This run uses the ASAP7 PDK with modified .lib files. The gates' delay, capacitance and power values were changed, so the results differ from those of the original ASAP7. The other PDK files (.lef, .gds, wire RC) are unchanged.

$ cat src/rtl/ipml_reg_fifo_v2_fft_stream_fifo_pkg.sv
// Shared helpers for FFT stream blocks: width derivation, parameter legality
// checks and the handshake-op encoding used by occupancy counters.

`ifndef FFT_STREAM_PARAM_CHECK
`define FFT_STREAM_PARAM_CHECK(ok, msg) \
  if (!(ok)) begin : g_param_check \
    $error(msg); \
  end
`endif

package ipml_reg_fifo_v2_fft_stream_fifo_pkg;

  // Ceiling log2; clog2(1) = 0.
  function automatic int clog2(input int value);
    int r;
    r = 0;
    for (int v = value - 1; v > 0; v = v >> 1) r++;
    return r;
  endfunction

  // Level must represent 0..depth inclusive.
  function automatic int lvl_width(input int depth);
    return clog2(depth + 1);
  endfunction

  function automatic int ptr_width(input int depth);
    return (clog2(depth) < 1) ? 1 : clog2(depth);
  endfunction

  function automatic bit fifo_params_ok(input int depth, input int af_level,
                                        input int ae_level);
    return (depth >= 2) && (af_level >= 1) && (af_level <= depth) &&
           (ae_level >= 0) && (ae_level < depth);
  endfunction

  // {write, read} handshake pair as seen by an occupancy counter.
  typedef enum logic [1:0] {
    OP_IDLE = 2'b00,
    OP_POP  = 2'b01,
    OP_PUSH = 2'b10,
    OP_BOTH = 2'b11
  } fifo_op_t;

endpackage

$ cat src/rtl/ipml_reg_fifo_v2_fft_stream_fifo_if.sv
// Valid/ready stream bundle for the FFT stream FIFO, plus flush and status.
// master = upstream producer / downstream consumer side, slave = the FIFO.

interface ipml_reg_fifo_v2_fft_stream_fifo_if
  import ipml_reg_fifo_v2_fft_stream_fifo_pkg::*;
#(
  parameter int W     = 8,
  parameter int DEPTH = 4
) ();
  localparam int LW = lvl_width(DEPTH);

  logic          flush;
  logic          data_in_valid;
  logic [W-1:0]  data_in;
  logic          data_in_ready;
  logic          data_out_ready;
  logic [W-1:0]  data_out;
  logic          data_out_valid;
  logic [LW-1:0] level;
  logic          almost_full;
  logic          almost_empty;

  modport master (
    output flush, data_in_valid, data_in, data_out_ready,
    input  data_in_ready, data_out, data_out_valid, level, almost_full, almost_empty
  );

  modport slave (
    input  flush, data_in_valid, data_in, data_out_ready,
    output data_in_ready, data_out, data_out_valid, level, almost_full, almost_empty
  );

endinterface

$ cat src/rtl/ipml_reg_fifo_v2_fft_stream_fifo_wrap_ptr.sv
// Modulo-DEPTH pointer counter with increment and synchronous clear; wraps
// explicitly from DEPTH-1 to 0 so non-power-of-two depths are legal.

module ipml_wrap_ptr
  import ipml_reg_fifo_v2_fft_stream_fifo_pkg::*;
#(
  parameter int DEPTH = 4,
  parameter int PW    = ptr_width(DEPTH)
) (
  input  logic          clk,
  input  logic          rst_n,
  input  logic          i_inc,
  input  logic          i_clr,
  output logic [PW-1:0] o_ptr
);

  logic [PW-1:0] r_ptr;

  // NOTE: clocked state uses non-blocking (<=) so every flop samples pre-edge values.
  always_ff @(posedge clk or negedge rst_n) begin
    if (!rst_n) begin
      r_ptr <= '0;
    end else if (i_clr) begin
      r_ptr <= '0;
    end else if (i_inc) begin
      if (r_ptr == PW'(DEPTH - 1)) r_ptr <= '0;
      else                         r_ptr <= r_ptr + PW'(1);
    end
  end

  assign o_ptr = r_ptr;

endmodule

$ cat src/rtl/ipml_reg_fifo_v2_fft_stream_fifo.sv
// Register-based first-word-fall-through valid/ready FIFO for FFT streams,
// any DEPTH >= 2, with occupancy level, almost flags and synchronous flush.

module ipml_reg_fifo_v2_fft_stream_fifo
  import ipml_reg_fifo_v2_fft_stream_fifo_pkg::*;
#(
  parameter int W        = 8,
  parameter int DEPTH    = 4,
  parameter int AF_LEVEL = DEPTH - 1,
  parameter int AE_LEVEL = 1
) (
  input logic                                clk,
  input logic                                rst_n,
  ipml_reg_fifo_v2_fft_stream_fifo_if.slave  bus
);

  localparam int LW = lvl_width(DEPTH);
  localparam int PW = ptr_width(DEPTH);

  `FFT_STREAM_PARAM_CHECK(fifo_params_ok(DEPTH, AF_LEVEL, AE_LEVEL),
                          "ipml_reg_fifo_v2_fft_stream_fifo: illegal DEPTH/AF_LEVEL/AE_LEVEL")

  logic [W-1:0]  r_mem [DEPTH];
  logic [LW-1:0] r_level;
  logic [PW-1:0] w_wptr;
  logic [PW-1:0] w_rptr;
  logic          w_in_ready;
  logic          w_out_valid;
  logic          w_write;
  logic          w_read;
  logic          w_wr_en;
  logic          w_rd_en;
  fifo_op_t      w_op;

  // Ready depends only on registered level: no path from data_out_ready.
  assign w_in_ready  = (r_level != LW'(DEPTH));
  assign w_out_valid = (r_level != '0);
  assign w_write     = bus.data_in_valid & w_in_ready;
  assign w_read      = w_out_valid & bus.data_out_ready;
  assign w_wr_en     = w_write & ~bus.flush;
  assign w_rd_en     = w_read & ~bus.flush;
  assign w_op        = fifo_op_t'({w_wr_en, w_rd_en});

  ipml_wrap_ptr #(.DEPTH(DEPTH), .PW(PW)) u_wptr (
    .clk   (clk),
    .rst_n (rst_n),
    .i_inc (w_wr_en),
    .i_clr (bus.flush),
    .o_ptr (w_wptr)
  );

  ipml_wrap_ptr #(.DEPTH(DEPTH), .PW(PW)) u_rptr (
    .clk   (clk),
    .rst_n (rst_n),
    .i_inc (w_rd_en),
    .i_clr (bus.flush),
    .o_ptr (w_rptr)
  );

  // NOTE: storage is flat flops cleared by reset so data_out reads 0 afterwards; flush leaves it alone.
  always_ff @(posedge clk or negedge rst_n) begin
    if (!rst_n) begin
      for (int i = 0; i < DEPTH; i++) r_mem[i] <= '0;
    end else begin
      for (int i = 0; i < DEPTH; i++) begin
        if (w_wr_en && (w_wptr == PW'(i))) r_mem[i] <= bus.data_in;
      end
    end
  end

  always_ff @(posedge clk or negedge rst_n) begin
    if (!rst_n) begin
      r_level <= '0;
    end else if (bus.flush) begin
      r_level <= '0;
    end else begin
      case (w_op)
        OP_PUSH: r_level <= r_level + LW'(1);
        OP_POP:  r_level <= r_level - LW'(1);
        default: r_level <= r_level;
      endcase
    end
  end

  assign bus.data_in_ready  = w_in_ready;
  assign bus.data_out_valid = w_out_valid;
  assign bus.data_out       = r_mem[w_rptr];
  assign bus.level          = r_level;
  assign bus.almost_full    = (r_level >= LW'(AF_LEVEL));
  assign bus.almost_empty   = (r_level <= LW'(AE_LEVEL));

endmodule

$ cat src/flat_wrapper.sv
// flat-port wrapper written by rule: the top's interface ports become plain ports
module ipml_reg_fifo_v2_fft_stream_fifo_flat import ipml_reg_fifo_v2_fft_stream_fifo_pkg::*;
#(
  parameter int W        = 8,
  parameter int DEPTH    = 4,
  parameter int AF_LEVEL = DEPTH - 1,
  parameter int AE_LEVEL = 1
)
  (clk, rst_n, bus_flush, bus_data_in_valid, bus_data_in, bus_data_out_ready, bus_data_in_ready, bus_data_out, bus_data_out_valid, bus_level, bus_almost_full, bus_almost_empty);
  ipml_reg_fifo_v2_fft_stream_fifo_if #(.W(W), .DEPTH(DEPTH)) bus_i ();
  input logic clk;
  input logic rst_n;
  input wire logic [$bits(bus_i.flush)-1:0] bus_flush;
  input wire logic [$bits(bus_i.data_in_valid)-1:0] bus_data_in_valid;
  input wire logic [$bits(bus_i.data_in)-1:0] bus_data_in;
  input wire logic [$bits(bus_i.data_out_ready)-1:0] bus_data_out_ready;
  output wire logic [$bits(bus_i.data_in_ready)-1:0] bus_data_in_ready;
  output wire logic [$bits(bus_i.data_out)-1:0] bus_data_out;
  output wire logic [$bits(bus_i.data_out_valid)-1:0] bus_data_out_valid;
  output wire logic [$bits(bus_i.level)-1:0] bus_level;
  output wire logic [$bits(bus_i.almost_full)-1:0] bus_almost_full;
  output wire logic [$bits(bus_i.almost_empty)-1:0] bus_almost_empty;
  assign bus_i.flush = bus_flush;
  assign bus_i.data_in_valid = bus_data_in_valid;
  assign bus_i.data_in = bus_data_in;
  assign bus_i.data_out_ready = bus_data_out_ready;
  assign bus_data_in_ready = bus_i.data_in_ready;
  assign bus_data_out = bus_i.data_out;
  assign bus_data_out_valid = bus_i.data_out_valid;
  assign bus_level = bus_i.level;
  assign bus_almost_full = bus_i.almost_full;
  assign bus_almost_empty = bus_i.almost_empty;
  ipml_reg_fifo_v2_fft_stream_fifo #(.W(W), .DEPTH(DEPTH), .AF_LEVEL(AF_LEVEL), .AE_LEVEL(AE_LEVEL)) u_core (.clk(clk), .rst_n(rst_n), .bus(bus_i));
endmodule
$ cat config.mk
export PLATFORM = asap7
export DESIGN_NAME = ipml_reg_fifo_v2_fft_stream_fifo_flat
export DESIGN_NICKNAME = d
export VERILOG_FILES = /design/src/rtl/ipml_reg_fifo_v2_fft_stream_fifo_pkg.sv /design/src/rtl/ipml_reg_fifo_v2_fft_stream_fifo_if.sv /design/src/rtl/ipml_reg_fifo_v2_fft_stream_fifo_wrap_ptr.sv /design/src/rtl/ipml_reg_fifo_v2_fft_stream_fifo.sv /design/src/flat_wrapper.sv
export SDC_FILE = /design/constraint.sdc
export NUM_CORES = 1
export LEC_CHECK = 0
export BUFFER_PORTS_ARGS = -buffer_cell BUFx3_ASAP7_75t_R
export CAP_MARGIN = 10
export CORE_ASPECT_RATIO = 1.5
export CORE_MARGIN = 2
export CORE_UTILIZATION = 59
export CORNER = TC
export DETAILED_ROUTE_END_ITERATION = 10
export PLACE_DENSITY = 0.82
export SYNTH_ARGS = -nofsm -noshare
export SYNTH_HDL_FRONTEND = slang
export SYNTH_SLANG_ARGS = --single-unit
export TC_NLDM_LIB_FILES = /design/modified/asap7sc7p5t_AO_RVT_TT_nldm_211120.lib /design/modified/asap7sc7p5t_INVBUF_RVT_TT_nldm_220122.lib /design/modified/asap7sc7p5t_OA_RVT_TT_nldm_211120.lib /design/modified/asap7sc7p5t_SIMPLE_RVT_TT_nldm_211120.lib /design/modified/asap7sc7p5t_SEQ_RVT_TT_nldm_220123.lib
export TNS_END_PERCENT = 10
$ cat constraint.sdc
# times in ps, capacitances in fF
create_clock -name clk -period 320 [get_ports clk]
set_clock_uncertainty 20 [all_clocks]
set_input_delay 64 -clock clk [delete_from_list [all_inputs] [get_ports clk]]
set_output_delay 64 -clock clk [all_outputs]
set_load 3 [all_outputs]
$ cat asap7_excerpts/config.mk
# Some lines of asap7/config.mk
# The design's config.mk overrides what is set with ?=.
export DONT_USE_CELLS          = *x1p*_ASAP7* *xp*_ASAP7*
export DONT_USE_CELLS          += SDF* ICG*
export MIN_ROUTING_LAYER       ?= M2
export MIN_CLK_ROUTING_LAYER   ?= M4
export MAX_ROUTING_LAYER       ?= M7
$ cat asap7_excerpts/tech.lef
# Some lines of asap7/lef/asap7_tech_1x_201209.lef
LAYER M2
  TYPE ROUTING ;
  DIRECTION HORIZONTAL ;
  WIDTH 0.018 ;
  PITCH 0.045 0.036 ;
END M2
LAYER M3
  TYPE ROUTING ;
  DIRECTION VERTICAL ;
  PITCH 0.036 ;
  WIDTH 0.018 ;
END M3
LAYER M4
  TYPE ROUTING ;
  DIRECTION HORIZONTAL ;
  PITCH 0.048 ;
  WIDTH 0.024 ;
END M4
LAYER M5
  TYPE ROUTING ;
  DIRECTION VERTICAL ;
  PITCH 0.048 ;
  WIDTH 0.024 ;
END M5
LAYER M6
  TYPE ROUTING ;
  DIRECTION HORIZONTAL ;
  PITCH 0.064 ;
  WIDTH 0.032 ;
END M6
LAYER M7
  TYPE ROUTING ;
  DIRECTION VERTICAL ;
  PITCH 0.064 ;
  WIDTH 0.032 ;
  TYPE ROUTING ;
  DIRECTION VERTICAL ;
END M7
# Some lines of asap7/lef/asap7sc7p5t_28_R_1x_220121a.lef
SITE asap7sc7p5t
  CLASS CORE ;
  SIZE 0.054 BY 0.270 ;
END asap7sc7p5t
$ cat asap7_excerpts/setRC.tcl
# Some lines of asap7/setRC.tcl
# Resistance in kohm and capacitance in fF, per um of wire. Final timing uses extracted values instead.
set_layer_rc -layer M2 -resistance 4.62311E-02 -capacitance 1.84542E-01
set_layer_rc -layer M3 -resistance 3.63251E-02 -capacitance 1.53955E-01
set_layer_rc -layer M4 -resistance 2.03083E-02 -capacitance 1.89434E-01
set_layer_rc -layer M5 -resistance 1.93005E-02 -capacitance 1.71593E-01
set_layer_rc -layer M6 -resistance 1.18619E-02 -capacitance 1.76146E-01
set_layer_rc -layer M7 -resistance 1.25311E-02 -capacitance 1.47030E-01
set_wire_rc -signal -resistance 3.23151E-02 -capacitance 1.73323E-01
set_wire_rc -clock -resistance 5.13971E-02 -capacitance 1.44549E-01
$ cat asap7_excerpts/modified/cells.lib
/* modified .lib: these are not the original PDK's values */
/* An excerpt, not the whole library; the values are the modified ones that the flow read. Cells:
   for some kinds of gate, the type with the most instances after synthesis (run 1). Some cells of
   the worst setup path after synthesis (run 1) are included. Delay tables are given for some arcs
   of that path, cut to the rows and columns near its slews and loads. Where several tables fit an
   arc's edges, the slowest sets its delay; tables that set no delay on this path are left out.
   Further tables are examples, with their first few index points only. Units and nominal
   conditions, the same in each file, are given once. Other cells, attributes and tables are
   omitted. */
/* /design/modified/asap7sc7p5t_AO_RVT_TT_nldm_211120.lib (modified) */
library (asap7sc7p5t_AO_RVT_TT_nldm_211120) {
  delay_model : table_lookup;
  capacitive_load_unit (1,ff);
  leakage_power_unit : "1pW";
  time_unit : "1ps";
  voltage_unit : "1V";
  nom_voltage : 0.7;
  lu_table_template (delay_template_7x7_x1) {
    variable_1 : input_net_transition;
    variable_2 : total_output_net_capacitance;
  }
  power_lut_template (power_template_7x7_x1) {
    variable_1 : input_transition_time;
    variable_2 : total_output_net_capacitance;
  }
  cell (AO21x1_ASAP7_75t_R) {
    area : 0.08748;
    leakage_power () {
      value : 134.68;
    }
    pin (Y) {
      direction : output;
      function : "(A1 * A2) + (B)";
      max_capacitance : 46.08;
      timing () {
        related_pin : "B";
        timing_sense : positive_unate;
        timing_type : combinational;
        when : "(!A1 * A2)";
        cell_fall (delay_template_7x7_x1) {
          index_1 ("10, 20, 40");
          index_2 ("2.88, 5.76");
          values ( \
            "30.3734, 40.0511", \
            "32.9208, 42.6057", \
            "37.433, 47.1668" \
          );
        }
      }
      internal_power () {
        related_pin : "B";
        when : "(!A1 * !A2)";
        rise_power (power_template_7x7_x1) {
          index_1 ("5, 10, 20");
          index_2 ("0.72, 1.44, 2.88");
          values ( \
            "0.0808576, 0.0841008, 0.086756", \
            "0.0775296, 0.0805896, 0.0833424", \
            "0.0742688, 0.0768478, 0.0803216" \
          );
        }
      }
    }
    pin (A1) {
      direction : input;
      capacitance : 0.511543;
    }
    pin (A2) {
      direction : input;
      capacitance : 0.524418;
    }
    pin (B) {
      direction : input;
      capacitance : 0.525078;
    }
  }
}
/* /design/modified/asap7sc7p5t_INVBUF_RVT_TT_nldm_220122.lib (modified) */
library (asap7sc7p5t_INVBUF_RVT_TT_nldm_211120) {
  lu_table_template (delay_template_7x7_x1) {
    variable_1 : input_net_transition;
    variable_2 : total_output_net_capacitance;
  }
  cell (BUFx2_ASAP7_75t_R) {
    area : 0.0729;
    leakage_power () {
      value : 109.141;
    }
    pin (Y) {
      direction : output;
      function : "A";
      max_capacitance : 92.16;
      timing () {
        related_pin : "A";
        timing_sense : positive_unate;
        timing_type : combinational;
        cell_rise (delay_template_7x7_x1) {
          index_1 ("10, 20, 40");
          index_2 ("2.88, 5.76, 11.52, 23.04");
          values ( \
            "22.2233, 28.3809, 39.8884, 62.7182", \
            "25.515, 31.5351, 43.0399, 65.9169", \
            "31.04, 37.1229, 48.6769, 71.4952" \
          );
        }
      }
    }
    pin (A) {
      direction : input;
      capacitance : 0.577021;
    }
  }
  cell (INVx1_ASAP7_75t_R) {
    area : 0.04374;
    leakage_power () {
      value : 56.7863;
    }
    pin (Y) {
      direction : output;
      function : "!A";
      max_capacitance : 46.08;
      timing () {
        related_pin : "A";
        timing_sense : negative_unate;
        timing_type : combinational;
        cell_rise (delay_template_7x7_x1) {
          index_1 ("5, 10");
          index_2 ("0.72, 1.44");
          values ( \
            "6.07829, 8.6603", \
            "7.65544, 10.222" \
          );
        }
      }
    }
    pin (A) {
      direction : input;
      capacitance : 0.576533;
    }
  }
}
/* /design/modified/asap7sc7p5t_OA_RVT_TT_nldm_211120.lib (modified) */
library (asap7sc7p5t_OA_RVT_TT_nldm_211120) {
  lu_table_template (delay_template_7x7_x1) {
    variable_1 : input_net_transition;
    variable_2 : total_output_net_capacitance;
  }
  cell (OA211x2_ASAP7_75t_R) {
    area : 0.11664;
    leakage_power () {
      value : 99.821;
    }
    pin (Y) {
      direction : output;
      function : "(A1 * B * C) + (A2 * B * C)";
      max_capacitance : 92.16;
      timing () {
        related_pin : "B";
        timing_sense : positive_unate;
        timing_type : combinational;
        when : "(A1 * A2 * C)";
        cell_fall (delay_template_7x7_x1) {
          index_1 ("5, 10, 20, 40");
          index_2 ("1.44, 2.88");
          values ( \
            "40.3535, 44.964", \
            "42.3607, 47.0098", \
            "46.1562, 50.7828", \
            "54.887, 59.4525" \
          );
        }
      }
    }
    pin (A1) {
      direction : input;
      capacitance : 0.551544;
    }
    pin (A2) {
      direction : input;
      capacitance : 0.584106;
    }
    pin (B) {
      direction : input;
      capacitance : 0.445008;
    }
    pin (C) {
      direction : input;
      capacitance : 0.457033;
    }
  }
}
/* /design/modified/asap7sc7p5t_SIMPLE_RVT_TT_nldm_211120.lib (modified) */
library (asap7sc7p5t_SIMPLE_RVT_TT_nldm_211120) {
  lu_table_template (delay_template_7x7_x1) {
    variable_1 : input_net_transition;
    variable_2 : total_output_net_capacitance;
  }
  power_lut_template (power_template_7x7_x1) {
    variable_1 : input_transition_time;
    variable_2 : total_output_net_capacitance;
  }
  cell (AND3x1_ASAP7_75t_R) {
    area : 0.08748;
    leakage_power () {
      value : 62.4712;
    }
    pin (Y) {
      direction : output;
      function : "(A * B * C)";
      max_capacitance : 46.08;
      timing () {
        related_pin : "A";
        timing_sense : positive_unate;
        timing_type : combinational;
        cell_rise (delay_template_7x7_x1) {
          index_1 ("5, 10");
          index_2 ("0.72, 1.44, 2.88");
          values ( \
            "21.2461, 24.915, 31.1896", \
            "22.503, 26.2178, 32.4203" \
          );
        }
      }
      internal_power () {
        related_pin : "C";
        rise_power (power_template_7x7_x1) {
          index_1 ("5, 10, 20");
          index_2 ("0.72, 1.44, 2.88");
          values ( \
            "0.0798043, 0.0832855, 0.0870272", \
            "0.07718, 0.0805017, 0.0842658", \
            "0.0733112, 0.0763249, 0.0781946" \
          );
        }
      }
    }
    pin (A) {
      direction : input;
      capacitance : 0.684116;
    }
    pin (B) {
      direction : input;
      capacitance : 0.641497;
    }
    pin (C) {
      direction : input;
      capacitance : 0.640656;
    }
  }
  cell (NAND2x1_ASAP7_75t_R) {
    area : 0.08748;
    leakage_power () {
      value : 80.2872;
    }
    pin (Y) {
      direction : output;
      function : "(!A) + (!B)";
      max_capacitance : 46.08;
      timing () {
        related_pin : "A";
        timing_sense : negative_unate;
        timing_type : combinational;
        cell_fall (delay_template_7x7_x1) {
          index_1 ("20, 40");
          index_2 ("0.72, 1.44, 2.88");
          values ( \
            "13.7213, 16.9518, 22.6881", \
            "17.0569, 21.0387, 27.7442" \
          );
        }
      }
    }
    pin (A) {
      direction : input;
      capacitance : 1.00008;
    }
    pin (B) {
      direction : input;
      capacitance : 1.00023;
    }
  }
  cell (NOR2x1_ASAP7_75t_R) {
    area : 0.08748;
    leakage_power () {
      value : 57.444;
    }
    pin (Y) {
      direction : output;
      function : "(!A * !B)";
      max_capacitance : 46.08;
      timing () {
        related_pin : "A";
        timing_sense : negative_unate;
        timing_type : combinational;
        cell_rise (delay_template_7x7_x1) {
          index_1 ("5, 10");
          index_2 ("0.72, 1.44, 2.88");
          values ( \
            "8.83134, 11.501, 16.7604", \
            "10.2621, 12.9529, 18.2395" \
          );
        }
      }
    }
    pin (A) {
      direction : input;
      capacitance : 1.08147;
    }
    pin (B) {
      direction : input;
      capacitance : 1.09855;
    }
  }
  cell (OR3x1_ASAP7_75t_R) {
    area : 0.08748;
    leakage_power () {
      value : 68.1627;
    }
    pin (Y) {
      direction : output;
      function : "(A) + (B) + (C)";
      max_capacitance : 46.08;
      timing () {
        related_pin : "A";
        timing_sense : positive_unate;
        timing_type : combinational;
        cell_rise (delay_template_7x7_x1) {
          index_1 ("5, 10, 20");
          index_2 ("0.72, 1.44");
          values ( \
            "9.44634, 11.6191", \
            "10.6361, 12.8048", \
            "12.6773, 14.8513" \
          );
        }
      }
    }
    pin (A) {
      direction : input;
      capacitance : 0.520528;
    }
    pin (B) {
      direction : input;
      capacitance : 0.486695;
    }
    pin (C) {
      direction : input;
      capacitance : 0.486946;
    }
  }
  cell (TIEHIx1_ASAP7_75t_R) {
    area : 0.04374;
    leakage_power () {
      value : 1.03466;
    }
    pin (H) {
      direction : output;
      function : "1";
    }
  }
  cell (XNOR2x1_ASAP7_75t_R) {
    area : 0.17496;
    leakage_power () {
      value : 255.583;
    }
    pin (Y) {
      direction : output;
      function : "(A * B) + (!A * !B)";
      max_capacitance : 46.08;
      timing () {
        related_pin : "A";
        timing_sense : positive_unate;
        timing_type : combinational;
        when : "B";
        cell_rise (delay_template_7x7_x1) {
          index_1 ("5, 10, 20");
          index_2 ("0.72, 1.44, 2.88");
          values ( \
            "25.922, 28.8442, 33.5071", \
            "27.8525, 30.6462, 35.4163", \
            "32.0624, 34.8421, 39.6681" \
          );
        }
      }
    }
    pin (A) {
      direction : input;
      capacitance : 1.59554;
    }
    pin (B) {
      direction : input;
      capacitance : 1.59217;
    }
  }
}
/* /design/modified/asap7sc7p5t_SEQ_RVT_TT_nldm_220123.lib (modified) */
library (asap7sc7p5t_SEQ_RVT_TT_nldm_220123) {
  lu_table_template (delay_template_7x7) {
    variable_1 : input_net_transition;
    variable_2 : total_output_net_capacitance;
  }
  power_lut_template (passive_power_template_7x1) {
    variable_1 : input_transition_time;
  }
  cell (DFFASRHQNx1_ASAP7_75t_R) {
    area : 0.37908;
    leakage_power () {
      value : 207.76;
    }
    pin (QN) {
      direction : output;
      function : "IQN";
      max_capacitance : 46.08;
      timing () {
        related_pin : "CLK";
        timing_sense : non_unate;
        timing_type : rising_edge;
        cell_rise (delay_template_7x7) {
          index_1 ("5, 10, 20");
          index_2 ("0.72, 1.44");
          values ( \
            "53.8503, 59.2962", \
            "55.6612, 61.1054", \
            "59.1844, 64.6467" \
          );
        }
      }
    }
    pin (CLK) {
      direction : input;
      capacitance : 0.560108;
      internal_power () {
        when : "(!D * !RESETN * !SETN * !QN)";
        rise_power (passive_power_template_7x1) {
          index_1 ("5, 10, 20");
          values ( \
            "0.168219, 0.166388, 0.163314" \
          );
        }
      }
    }
    pin (D) {
      direction : input;
      capacitance : 0.679632;
    }
    pin (RESETN) {
      direction : input;
      capacitance : 0.895146;
    }
    pin (SETN) {
      direction : input;
      capacitance : 1.30613;
    }
    ff (IQN,IQNN) {
      clear : "!SETN";
      clocked_on : "CLK";
      next_state : "!D";
      preset : "!RESETN";
    }
  }
}
Results with the modified .lib:
* Word-level counts from Yosys, hierarchy flattened
Index checks and enable logic that the tools add are counted.
** Cells by class
- $add $sub $neg :: 4
- Order comparisons :: 3
- Eq/ne operators :: 7
- Mux-type cells :: 11
- Bitwise operators :: 6
- Reduce and logical (&&, ||, !) cells :: 9
** Operators by type and width (number)
- binary-select mux 8 bit (select 2 bit) :: 1
- two-way mux 8 bit :: 2
- two-way mux 2 bit :: 6
- == test 2 bit (second input constant) :: 4
- one-hot mux 3 bit (2 select lines) :: 1
- nonzero test 3 bit :: 2
- adder 2 x 1 -> 2 bit (second input constant) :: 2
- bitwise AND 1 bit :: 4
- == test 2 x 1 -> 1 bit (second input constant) :: 2
- logical AND 1 bit :: 4
- nonzero test 2 bit :: 2
- adder 3 x 1 -> 3 bit (second input constant) :: 1
- greater-or-equal comparator 3 x 2 -> 1 bit (second input constant) :: 1
- greater-or-equal comparator 3 bit (second input constant) :: 1
- <= comparator 3 x 1 -> 1 bit (second input constant) :: 1
- two-way mux 3 bit :: 1
- != test 3 bit (second input constant) :: 1
- NOT 2 -> 3 bit :: 1
- subtractor 3 x 1 -> 3 bit (second input constant) :: 1
- logical NOT 2 bit :: 1
- NOT 1 bit :: 1
** Word-level totals
- Bits in registers :: 39
- Word-level logic and storage cells :: 47

* Longest topological paths before layout
Gate-level depths: netlist (run 1).
- Depth after elaboration :: 6
- Mapped depth :: 7
- Depth with buffers taken out :: 4

* Modules after synthesis
From an unflattened synthesis (run 1), not the netlist that was laid out.
** Unflattened totals
- Cell total of the unflattened synthesis :: 247
- Area, all modules :: 32.674 µm²
** By module, submodules not included
- ipml_reg_fifo_v2_fft_stream_fifo :: instances 1, cells each 225, area each 29.641 µm²
- ipml_wrap_ptr :: instances 2, cells each 11, area each 1.516 µm²

* Worst setup path after synthesis (run 1)
Ideal clock, no wire load.
- Path type :: reg-to-output
- Start :: register u_core.u_rptr.r_ptr[0], in the netlist u_core.u_rptr.o_ptr[0]
- End :: output port bus_data_out[3]
- Arrival :: 207.0 ps
- Setup slack :: 29.0 ps
- Cell stages (with the launch flop) :: 6
- Path buffers :: 2
- Path through :: DFFASRHQNx1 BUFx2 BUFx2 NAND2x1 OA211x2 AO21x1
** On the way
- Cells in the longest elaborated chain, start to end :: 4
** RTL lines
- start: declaration :: RTL line ipml_reg_fifo_v2_fft_stream_fifo_wrap_ptr.sv:17 : logic [PW-1:0] r_ptr;
- start signal: assignment :: RTL line ipml_reg_fifo_v2_fft_stream_fifo_wrap_ptr.sv:27 : else r_ptr <= r_ptr + PW'(1);
- NOT 2 -> 3 bit (not written as such) :: RTL line ipml_reg_fifo_v2_fft_stream_fifo.sv:87 : assign bus.data_out = r_mem[w_rptr];
- binary-select mux 8 bit (select 2 bit) :: RTL line ipml_reg_fifo_v2_fft_stream_fifo.sv:87
- two-way mux 8 bit (not written as such) (2 in a row) :: RTL line ipml_reg_fifo_v2_fft_stream_fifo.sv:87
- end: declaration :: RTL line flat_wrapper.sv:18 : output wire logic [$bits(bus_i.data_out)-1:0] bus_data_out;
Every way passes these cells. The select of a mux whose other input is x is not followed.

* Worst setup path in the final report (run 1)
Same ends and word-level chain as after synthesis.

* Cells and area after synthesis (run 1), for the excerpt's cell types
** Instances and area
- AO21x1 :: number 40, total area 3.499 µm²
- DFFASRHQNx1 :: number 39, total area 14.784 µm²
- INVx1 :: number 33, total area 1.443 µm²
- AND3x1 :: number 23, total area 2.012 µm²
- OR3x1 :: number 15, total area 1.312 µm²
- NOR2x1 :: number 12, total area 1.050 µm²
- OA211x2 :: number 10, total area 1.166 µm²
- NAND2x1 :: number 8, total area 0.700 µm²
- BUFx2 :: number 8, total area 0.583 µm²
- XNOR2x1 :: number 1, total area 0.175 µm²
- TIEHIx1 :: number 1, total area 0.044 µm²
- other types (15) :: number 45, total area 5.293 µm²
- total :: number 235, total area 32.061 µm²

* Slew, load and delay along the worst setup path after synthesis (run 1)
Ideal clock, no wire load.
** Start of the path
- Path type :: reg-to-output
- Clock arrival at the launching flip-flop :: 0.0 ps
** Arcs
- DFFASRHQNx1 :: arc CLK to QN, edges rise to rise, input transition 0.0 ps, load capacitance 0.58 fF, cell delay 51.0 ps
- BUFx2 :: arc A to Y, edges rise to rise, input transition 18.5 ps, load capacitance 5.25 fF, cell delay 30.0 ps
- BUFx2 :: arc A to Y, edges rise to rise, input transition 26.8 ps, load capacitance 7.92 fF, cell delay 37.8 ps
- NAND2x1 :: arc A to Y, edges rise to fall, input transition 38.4 ps, load capacitance 0.44 fF, cell delay 15.3 ps
- OA211x2 :: arc B to Y, edges fall to fall, input transition 14.6 ps, load capacitance 0.53 fF, cell delay 41.2 ps
- AO21x1 :: arc B to Y, edges fall to fall, input transition 14.3 ps, load capacitance 3.00 fF, cell delay 31.9 ps
** At the end point
- Arrival :: 207.0 ps
- Data required time :: 236.0 ps
- Setup slack :: 29.0 ps

Results with the modified .lib:
==> flow_summary.yaml, run 1 <==
drt:
  detailed_route_wire_length_um: 650
  routed_wire_length_per_instance_um: 1.76
  detailroute.wirelength.m3_um: 352
  post-route-drc-count: 0
  routed_via_density: 6.17
  wirelength_m2_um: 206
  m4WireLength_um: 74
  antenna_nets_post_route: 0
  initialDrtViolationCount: 53
  first_pass_iters: 3
  vias: 2282
critical_path:
  cp-end-kind: "primary output"
  crit_fanout: 22
  criticalPathCategory: "flip-flop to primary output"
  cell_count_of_the_worst_reg_to_reg_path: 5
  regToRegEndpoint: "u_core.r_mem[2]$_DFFE_PN0P_"
  setup.reg_to_reg.worst_slack_ps: 28
  critical_path.reg2reg.startpoint: "u_core.bus.level[0]$_DFFE_PN0P_"
  worst-endpoint-arrival_ps: 271
  critPathLaunchType: "flip-flop"
  crit_required_ps: 236
placement:
  placement.setup.worst_slack_ps: 32.6
  gpl.final_weighted_congestion: 0.553
  io_buffer_count: 27
  dp.final_hpwl_um: 505
die:
  rows: 32
  die_h_um: 13.0
  core_area_um2: 51.3
  io-pin-count: 28
  initial_core_util_pct: 62.5
  area_enclosed_by_the_die_boundary_um2: 131
  die_width_um: 10.0
synthesis:
  yosys_register_bits: 39
  ys_async_sr_fraction_pct: 100
  yosys_warnings: 1
  area_leader_netlist: "DFFASRHQNx1_ASAP7_75t_R"
  synth_compound_gate_area_share_pct: 23.6
  synth_area_um2: 32.1
  synthCells: 235
  netlist.area_leader.share_pct: 46.1
  synth.avg_cell_area_um2: 0.136
  synthSimpleGateAreaFrac_pct: 18.9
  synth_adder_area_share_pct: 0
  synthDistinctLibCells: 26
  netlist_top_cells_area: "DFFASRHQNx1_ASAP7_75t_R (46%), AO21x1_ASAP7_75t_R (11%), AND3x1_ASAP7_75t_R (6.3%)"
  yosysMostFrequentCell: "AO21x1_ASAP7_75t_R"
  dominant_combinational_cell_family_by_area_after_synthesis: "compound AO/OA/AOI/OAI gates"
  post_synthesis_xor_xnor_area_fraction_pct: 1.05
  synth_ff_type: "DFFASRHQNx1_ASAP7_75t_R"
  ys_top_cells_by_count: "AO21x1_ASAP7_75t_R (40), DFFASRHQNx1_ASAP7_75t_R (39), INVx1_ASAP7_75t_R (33)"
  synth-seq-area-share_pct: 46.1
clock_tree:
  ctsLongestPathBuffers: 2
  clockRootBuffer: "BUFx2_ASAP7_75t_R"
  numCtsBuffers: 5
  worstSkewPairLatency_ps: 56
  clock_tree_from_tritoncts: "done"
  cts_post_setup_buffers_inserted: 0
  deepest_level_of_the_cts_h_tree: 2
  clkTransAtPathRegs_ps: 40
  clkSinkCount: 39
timing:
  finalWorstPathRequiredPeriod_ps: 355
  period_share_pct: 111
  slew-limit-headroom_pct: 51.4
  max_freq_mhz: 2820
  worstMarginPinSlew_ps: 156
  finalWorstSetupSlack_ps: -35.1
  final-setup-viol-count: 10
  rsz0062_at_grt: "true"
  slew_viol_final: 0
  final_hold_violating_endpoints: 0
grt:
  grt_pass1_wl_mm: 1.04
  grt.total_usage_pct: 6.28
  first_global_vias: 2138
  grt_remaining_overflow: 0
  grt_start_max_net_pins: 40
worst_hold_path:
  timing.hold.worst.start: "bus_data_in[5]"
  hold_path_depth: 2
  min_delay_worst_endpoint: "u_core.r_mem[21]$_DFFE_PN0P_"
  hold_path_class: "input port to flip-flop"
power:
  power.ir.vdd_worst_uv: 1670
  leakage_nw: 21.7
  power_per_cell_area_nw_per_um2: 8080
  design_power_total_w: 0.000307
layout:
  antenna-diode-count: 0
  layout_net_count: 318
  layout-drive-gt1-share_pct: 26.5
  post-route-util_pct: 74.0
  area_growth_syn_to_layout_pct: 18.5
outcome:
  outcome: "complete, but fails checks"
  violations: "setup timing"
flow_run:
  max_cap_violations: 0
## stage by stage
stage	hold slack [ps]	area, um^2	cells	TNS, ps
2_1_floorplan	21.8	33.7	273	0
3_3_place_gp	50.0	37.3	360	0
3_5_place_dp	49.9	37.3	360	0
4_1_cts	0.988	37.9	369	-280
5_1_grt	1.23	38.0	370	-364
6_report	3.24	38.0	370	-285
## timing repair
item | 4_1_cts | 5_1_grt
endpoints found under the hold margin | 3 | 6
resized for setup | 2 | 0
setup endpoints to repair | 10 | 10
hold buffers | 1 | 1
## layout make-up
cell class	count	area [um^2]
clock buffer	5	0.365
clock inverter	3	0.160
fill	301	13.3
inverter	34	1.52
multi-input combinational	145	14.0
sequential	39	14.8
tap	64	1.87
tie	39	1.71
timing repair buffer	41	3.62
## worst max path at each step
stage / cells past startpoint / slack, ps / to / startpoint
2_1_floorplan: 5 / 29 / bus_data_out[3] / u_core.u_rptr.o_ptr[0]$_DFFE_PN0P_
3_3_place_gp: 5 / 36 / u_core.r_mem[1]$_DFFE_PN0P_ / u_core.bus.level[1]$_DFFE_PN0P_
3_5_place_dp: 5 / 33 / u_core.r_mem[2]$_DFFE_PN0P_ / u_core.bus.level[1]$_DFFE_PN0P_
4_1_cts: 5 / -35 / bus_data_out[3] / u_core.u_rptr.o_ptr[0]$_DFFE_PN0P_
5_1_grt: 5 / -44 / bus_data_out[3] / u_core.u_rptr.o_ptr[0]$_DFFE_PN0P_
6_report: 5 / -35 / bus_data_out[3] / u_core.u_rptr.o_ptr[0]$_DFFE_PN0P_
## power by group
group          switching (W)  leakage [nW]  internal [W]  total [W]
logic              0.0000696          16.8     0.0000513   0.000121
clock network      0.0000526         0.415     0.0000121  0.0000648
registers          0.0000223          4.55     0.0000990   0.000121
total               0.000145          21.7      0.000162   0.000307
## per-layer routing
| layer | track usage [%] | vias up | part of all wire (%) |
|---|---|---|---|
| M1 | - | 878 | - |
| M5 | 1.85 | 0 | 2.6 |
| M7 | 0 | - | 0 |
| M3 | 14.2 | 149 | 54 |
| M2 | 11.9 | 1239 | 32 |
| M6 | 0 | 0 | 0 |
| M4 | 2.41 | 16 | 11 |
## worst max-delay path, stage by stage (launching register included)
cell	delay, ps
DFFASRHQNx1_ASAP7_75t_R	75
BUFx6f_ASAP7_75t_R	34
NAND2x1_ASAP7_75t_R	16
OA211x2_ASAP7_75t_R	43
AO21x1_ASAP7_75t_R	24
BUFx3_ASAP7_75t_R	21
## placed cells by master (no fill, tap or decap), types with 3 or more instances in the layout
cell                     instances
AOI21x1_ASAP7_75t_R             10
OA211x2_ASAP7_75t_R             10
OA21x2_ASAP7_75t_R               9
NAND2x1_ASAP7_75t_R              8
AO21x1_ASAP7_75t_R              40
NOR2x1_ASAP7_75t_R              12
OR3x1_ASAP7_75t_R               15
BUFx3_ASAP7_75t_R               38
BUFx2_ASAP7_75t_R                7
DFFASRHQNx1_ASAP7_75t_R         39
TIEHIx1_ASAP7_75t_R             39
NAND2x2_ASAP7_75t_R              3
AND3x1_ASAP7_75t_R              22
AND2x2_ASAP7_75t_R               3
INVx1_ASAP7_75t_R               34
OAI21x1_ASAP7_75t_R              4
## kinds of logic after synthesis
group	Yosys count
other	1
AOI/OAI and AO/OA	76
buffers and inverters	50
and+or+nand+nor	67
xor gates and xnor gates	2
DFF	39
## registers in the layout (all words and copies together) (netlist names)
register,flops
u_core.u_rptr.o_ptr,2
u_core.bus.level,3
u_core.r_mem,32
u_core.u_wptr.o_ptr,2
No activity file was read; power rests on OpenSTA's default activity.
==> run 2, diff against run 1 <==
--- a/config.mk
+++ b/config.mk
@@ -8,7 +8,6 @@
 export BUFFER_PORTS_ARGS = -buffer_cell BUFx3_ASAP7_75t_R
 export CAP_MARGIN = 10
 export CORE_ASPECT_RATIO = 1.5
-export CORE_MARGIN = 2
 export CORE_UTILIZATION = 59
 export CORNER = TC
 export DETAILED_ROUTE_END_ITERATION = 10
==> constraint.sdc (replaced) <==
# times in ps, capacitances in fF
create_clock -name clk -period 320 [get_ports clk]
set_clock_uncertainty 20 [all_clocks]
set_input_delay 48 -clock clk [delete_from_list [all_inputs] [get_ports clk]]
set_output_delay 48 -clock clk [all_outputs]
set_load 3 [all_outputs]
Results with the modified .lib:
==> run 2 against run 1 <==
The run still ends with setup timing unresolved. Final cell count up 1.9%. Non-clock buffer count increased by 6. Die area shrank 32%. Sequential share of layout area is 0.63 points lower. Via count stayed put. Combinational power is essentially flat. Hold slack improved by 0.44 ps. Critical path type unchanged. Critical endpoint is now bus_data_out[6]. Largest power group is now combinational logic.
==> flow_summary.yaml, run 2 (synthesis results as in run 1) <==
clock_tree:
  deepest_level_of_the_cts_h_tree: 2
  clkTransAtPathRegs_ps: 40
  clock_tree_from_tritoncts: "done"
  clockRootBuffer: "BUFx2_ASAP7_75t_R"
  ctsLongestPathBuffers: 2
  numCtsBuffers: 5
  worstSkewPairLatency_ps: 55
  clkSinkCount: 39
timing:
  slew-limit-headroom_pct: 56.6
  period_share_pct: 106
  slew_viol_final: 0
  final_hold_violating_endpoints: 0
  hold-worst-slack_ps: 3.68
  finalWorstPathRequiredPeriod_ps: 341
  totalNegativeSetupSlack_ps: -143
  finalWorstSetupSlack_ps: -20.5
  worstMarginPinSlew_ps: 139
  max_freq_mhz: 2940
  rsz0062_at_grt: "true"
  final-setup-viol-count: 8
grt:
  grt_remaining_overflow: 0
  grt_pass1_wl_um: 998
  first_global_vias: 2103
  grt.total_usage_pct: 8.91
  grt_start_max_net_pins: 40
drt:
  post-route-drc-count: 0
  vias: 2282
  detailed_route_wire_length_um: 619
  initialDrtViolationCount: 80
  routed_wire_length_per_instance_um: 1.64
  antenna_nets_post_route: 0
  routed_via_density: 6.05
  first_pass_iters: 4
layout:
  layout.cells.most_common: "AO21x1_ASAP7_75t_R"
  area_growth_syn_to_layout_pct: 20.4
  layout_net_count: 324
  multiInputGateArea_um2: 14.1
  top_register: "u_core.r_mem"
  layout-drive-gt1-share_pct: 28.3
  ff_latch_area_um2: 14.8
  top_library_cells_by_usage_in_the_layout_fill_and_taps_aside: "AO21x1_ASAP7_75t_R (40), DFFASRHQNx1_ASAP7_75t_R (39), TIEHIx1_ASAP7_75t_R (39)"
  largest_register_ffs: 32
  layout.filler_cells: 297
  antenna-diode-count: 0
placement:
  io_buffer_count: 27
  gpl.final_weighted_congestion: 0.582
  dp.final_hpwl_um: 458
power:
  design_power_total_w: 0.000307
  leakage_nw: 22.1
  power.ir.vdd_worst_uv: 1730
  power_per_cell_area_nw_per_um2: 7950
die:
  die_h_um: 11.0
  core_area_um2: 52.9
  initial_core_util_pct: 60.6
  rows: 33
  die_width_um: 8.02
  io-pin-count: 28
  area_enclosed_by_the_die_boundary_um2: 88.4
critical_path:
  regToRegEndpoint: "u_core.r_mem[13]$_DFFE_PN0P_"
  crit_required_ps: 252
  cp-end-kind: "primary output"
  worst-endpoint-arrival_ps: 273
  cell_count_of_the_worst_reg_to_reg_path: 4
  criticalPathCategory: "flip-flop to primary output"
  critPathLaunchType: "flip-flop"
  critical_path.reg2reg.startpoint: "u_core.bus.level[2]$_DFFE_PN0P_"
  crit_fanout: 24
  setup.reg_to_reg.worst_slack_ps: 26
flow_run:
  max_cap_violations: 0
outcome:
  violations: "setup timing"
  outcome: "complete, but fails checks"
worst_hold_path:
  hold_path_depth: 3
  timing.hold.worst.start: "bus_data_in[6]"
  min_delay_worst_endpoint: "u_core.r_mem[22]$_DFFE_PN0P_"
  hold_path_class: "input port to flip-flop"
run 2: cell count changes in the layout (fill, tap and decap cells not counted):
cell and change:
AND3x2_ASAP7_75t_R -1, INVx1_ASAP7_75t_R -2, BUFx6f_ASAP7_75t_R +2, BUFx3_ASAP7_75t_R -6
AND3x4_ASAP7_75t_R +1, INVx2_ASAP7_75t_R +1, BUFx2_ASAP7_75t_R +10
run 2: report_power, final:
group          leakage [nW]  switching, W  internal, W
logic                  17.2     0.0000695    0.0000523
clock network         0.415     0.0000516    0.0000120
registers              4.55     0.0000224    0.0000990
run 2: critical path: stages, from the launching register on:
cell	delay, ps
DFFASRHQNx1_ASAP7_75t_R	74
BUFx6f_ASAP7_75t_R	34
NAND2x1_ASAP7_75t_R	16
OA211x2_ASAP7_75t_R	42
AO21x1_ASAP7_75t_R	24
BUFx3_ASAP7_75t_R	21
run 2: how the worst max path moves through the flow:
stage                                                  start                           to  slack, ps  cells after the start
final                     u_core.u_rptr.o_ptr[0]$_DFFE_PN0P_              bus_data_out[6]        -21                      5
after global routing      u_core.u_rptr.o_ptr[0]$_DFFE_PN0P_              bus_data_out[6]        -30                      5
after CTS                 u_core.u_rptr.o_ptr[0]$_DFFE_PN0P_              bus_data_out[6]        -21                      5
after detailed placement     u_core.bus.level[2]$_DFFE_PN0P_  u_core.r_mem[8]$_DFFE_PN0P_         35                      4
after global placement       u_core.bus.level[2]$_DFFE_PN0P_  u_core.r_mem[9]$_DFFE_PN0P_         35                      4
after floorplan           u_core.u_rptr.o_ptr[0]$_DFFE_PN0P_              bus_data_out[3]         45                      5
run 2: cell type report:
class,count,share of cell area [%]
sequential,39,38.3
multi-input combinational,145,36.4
timing repair buffer,47,10.6
tap,66,4.98
tie,39,4.42
inverter,34,3.93
clock buffer,5,0.944
clock inverter,2,0.340
run 2: through the flow:
stage	util (%)	cells	area, um^2	setup slack, ps
final	72.9	377	38.6	-20.5
after global routing	72.9	377	38.6	-29.6
after CTS	72.5	376	38.3	-20.6
after detailed placement	70.0	358	37.0	35.1
after global placement	70.0	358	37.0	35.4
after floorplan	-	273	33.7	45.0
run 2: layer usage:
layer	wire length (um)	up-vias	GRT usage [%]	share of wire [%]
M5	12	0	2.35	1.9
M2	204	1253	18.2	33
M4	54	11	2.29	8.7
M3	347	129	20.3	56
M1	-	889	-	-
M7	0	-	0	0
M6	0	0	0	0
run 2: repair_timing:
action | in CTS | in global routing
endpoints found under the setup margin | 8 | 9
pin swaps | 0 | 0
hold endpoints to repair | 61 | 2
resized for setup | 0 | 4
gates cloned | 0 | 0
hold buffers | 11 | 1
setup buffers | 0 | 0
==> run 3, diff against run 2 <==
--- a/config.mk
+++ b/config.mk
@@ -8,10 +8,10 @@
 export BUFFER_PORTS_ARGS = -buffer_cell BUFx3_ASAP7_75t_R
 export CAP_MARGIN = 10
 export CORE_ASPECT_RATIO = 1.5
-export CORE_UTILIZATION = 59
+export CORE_UTILIZATION = 55
 export CORNER = TC
 export DETAILED_ROUTE_END_ITERATION = 10
-export PLACE_DENSITY = 0.82
+export PLACE_DENSITY = 0.77
 export SYNTH_ARGS = -nofsm -noshare
 export SYNTH_HDL_FRONTEND = slang
 export SYNTH_SLANG_ARGS = --single-unit
Results with the modified .lib:
==> run 3 against run 2 <==
Clock-buffer cell count did not move. Fmax is 0.12% higher. First-iteration DRC count is 28% lower. Sequential share of layout area decreased by 0.072 points. Hold slack improved by 0.12 ps. Design area rose by 0.19%. Register-to-register slack improved by 3 ps. The run still ends with setup timing unresolved. Setup slack gained 0.40 ps. Via count increased by 1.9%. Wire length rose by 1.8%. Utilization fell by 4.5 points.
==> flow_summary.yaml, run 3 (synthesis results as in run 1) <==
worst_hold_path:
  hold_path_depth: 4
  hold_path_class: "input port to flip-flop"
clock_tree:
  deepest_level_of_the_cts_h_tree: 2
  numCtsBuffers: 5
  clkSinkCount: 39
  clockRootBuffer: "BUFx2_ASAP7_75t_R"
  clkTransAtPathRegs_ps: 40
  ctsLongestPathBuffers: 2
  clock_tree_from_tritoncts: "done"
  worstSkewPairLatency_ps: 56
flow_run:
  max_cap_violations: 0
drt:
  initialDrtViolationCount: 58
  wirelength_m2_um: 199
  m4WireLength_um: 66
  detailed_route_wire_length_um: 630
  antenna_nets_post_route: 0
  vias: 2325
  first_pass_iters: 4
  detailroute.wirelength.m3_um: 344
  routed_via_density: 6.10
  post-route-drc-count: 0
  routed_wire_length_per_instance_um: 1.65
critical_path:
  critPathLaunchType: "flip-flop"
  crit_required_ps: 252
  cp_slowest_cell: "DFFASRHQNx1_ASAP7_75t_R"
  criticalPathCategory: "flip-flop to primary output"
  cp.depth: 5
  crit_path_cell_trace: "BUFx5 -> NAND2x1 -> OA211x2 -> AO21x1 -> BUFx3"
  cp-end-kind: "primary output"
  worst-path-buf-inv: 2
  dominant_delay_contributor_by_cell_family_on_the_critical_path: "flip-flops"
  crit_fanout: 14
  worst-endpoint-arrival_ps: 272
  cell_count_of_the_worst_reg_to_reg_path: 5
  cp_slowest_stage_delay_ps: 74
placement:
  dp.cells: 361
  io_buffer_count: 27
  gpl.final_weighted_congestion: 0.556
  dp.final_hpwl_um: 465
die:
  die_h_um: 11.4
  io-pin-count: 28
  initial_core_util_pct: 56.7
  rows: 34
  area_enclosed_by_the_die_boundary_um2: 93.4
  die_width_um: 8.23
  core_area_um2: 56.5
grt:
  grt_start_max_net_pins: 40
  first_global_vias: 2192
  grt_pass1_wl_mm: 1.03
  grt.total_usage_pct: 8.91
  grt_remaining_overflow: 0
timing:
  finalWorstPathRequiredPeriod_ps: 340
  worstMarginPinSlew_ps: 144
  totalNegativeSetupSlack_ps: -142
  slew_viol_final: 0
  rsz0062_at_grt: "true"
  finalWorstSetupSlack_ps: -20.1
  slew-limit-headroom_pct: 54.9
  period_share_pct: 106
  final_hold_violating_endpoints: 0
  final-setup-viol-count: 8
  max_freq_mhz: 2940
power:
  leakage_nw: 22.1
  power.ir.vdd_worst_uv: 2220
  power_per_cell_area_nw_per_um2: 7960
layout:
  multiInputGateArea_um2: 14.0
  layout_net_count: 325
  layout.filler_cells: 343
  instances_no_fill: 381
  post-route-util_pct: 68.4
  layout-drive-gt1-share_pct: 27.8
  layout.cells.most_common: "AO21x1_ASAP7_75t_R"
  top_library_cells_by_usage_in_the_layout_fill_and_taps_aside: "AO21x1_ASAP7_75t_R (40), DFFASRHQNx1_ASAP7_75t_R (39), TIEHIx1_ASAP7_75t_R (39)"
  top_register: "u_core.r_mem"
  ff_latch_area_um2: 14.8
  antenna-diode-count: 0
  area_growth_syn_to_layout_pct: 20.6
  largest_register_ffs: 32
outcome:
  outcome: "complete, but fails checks"
  violations: "setup timing"
## run 3: cell count changes in the layout (fill, tap and decap cells not counted)
cell	before	now
AND3x1_ASAP7_75t_R	22	23
AND3x4_ASAP7_75t_R	1	0
BUFx3_ASAP7_75t_R	32	33
BUFx5_ASAP7_75t_R	0	1
BUFx6f_ASAP7_75t_R	3	2
INVx1_ASAP7_75t_R	32	35
INVx2_ASAP7_75t_R	3	1
NAND2x1_ASAP7_75t_R	8	7
NAND2x2_ASAP7_75t_R	3	4
## run 3: per-layer routing
metal,GRT usage [%],share of wire (%)
M7,0,0
M6,0,0
M5,2.71,3.2
M4,2.69,10
M3,19.5,55
M2,18.5,32
## run 3: path summary, 6_finish.rpt
kind / startpoint / to / slack, ps
worst max-delay path: u_core.u_rptr.o_ptr[0]$_DFFE_PN0P_ / bus_data_out[2] / -20
worst min-delay path: bus_data_out_ready / u_core.bus.level[2]$_DFFE_PN0P_ / 4
worst max register to register: u_core.bus.level[0]$_DFFE_PN0P_ / u_core.r_mem[4]$_DFFE_PN0P_ / 29
worst min register to register: u_core.r_mem[29]$_DFFE_PN0P_ / u_core.r_mem[29]$_DFFE_PN0P_ / 47
max in group asynchronous: rst_n / u_core.r_mem[30]$_DFFE_PN0P_ / 224
min in group asynchronous: rst_n / u_core.r_mem[18]$_DFFE_PN0P_ / 13
## run 3: per-stage QoR
| stage | power [W] | hold WS, ps | setup WS, ps | area [um^2] |
|---|---|---|---|---|
| global route | 0.000321 | 1.25 | -28.8 | 38.7 |
| CTS | 0.000307 | 1.45 | -20.1 | 38.5 |
| finish | 0.000308 | 3.80 | -20.1 | 38.7 |
| floorplan | 0.000216 | 5.78 | 45.0 | 33.7 |
| detailed placement | 0.000242 | 49.2 | 38.0 | 37.1 |
| global placement | 0.000241 | 48.3 | 41.5 | 37.1 |
## run 3: tightest hold or removal path, cell delays in order
cell and delay, ps:
BUFx3_ASAP7_75t_R 16, OR3x1_ASAP7_75t_R 13, AOI22x1_ASAP7_75t_R 9, AND3x1_ASAP7_75t_R 16
## run 3: report_power, final
group | leakage [nW] | switching [W] | internal, W | total (W)
registers | 4.55 | 0.0000227 | 0.0000990 | 0.000122
clock network | 0.415 | 0.0000525 | 0.0000122 | 0.0000647
logic | 17.2 | 0.0000690 | 0.0000523 | 0.000121
total | 22.1 | 0.000144 | 0.000164 | 0.000308
## run 3: timing repair
item                       4_1_cts  5_1_grt
hold buffers                    11        1
hold endpoints to repair        63        6
pin swaps                        0        1
setup buffers                    0        0
gates resized for setup          5        1
setup endpoints to repair        8        8
## run 3: area by class of cell
cell class	instances	share of cell area, %
clock inverters	3	0.415
tie cells	39	4.41
well taps	68	5.13
multi-input cells	145	36.2
clock buffers	5	0.942
flip-flops and latches	39	38.2
repair buffers	48	10.8
inverters	34	3.88
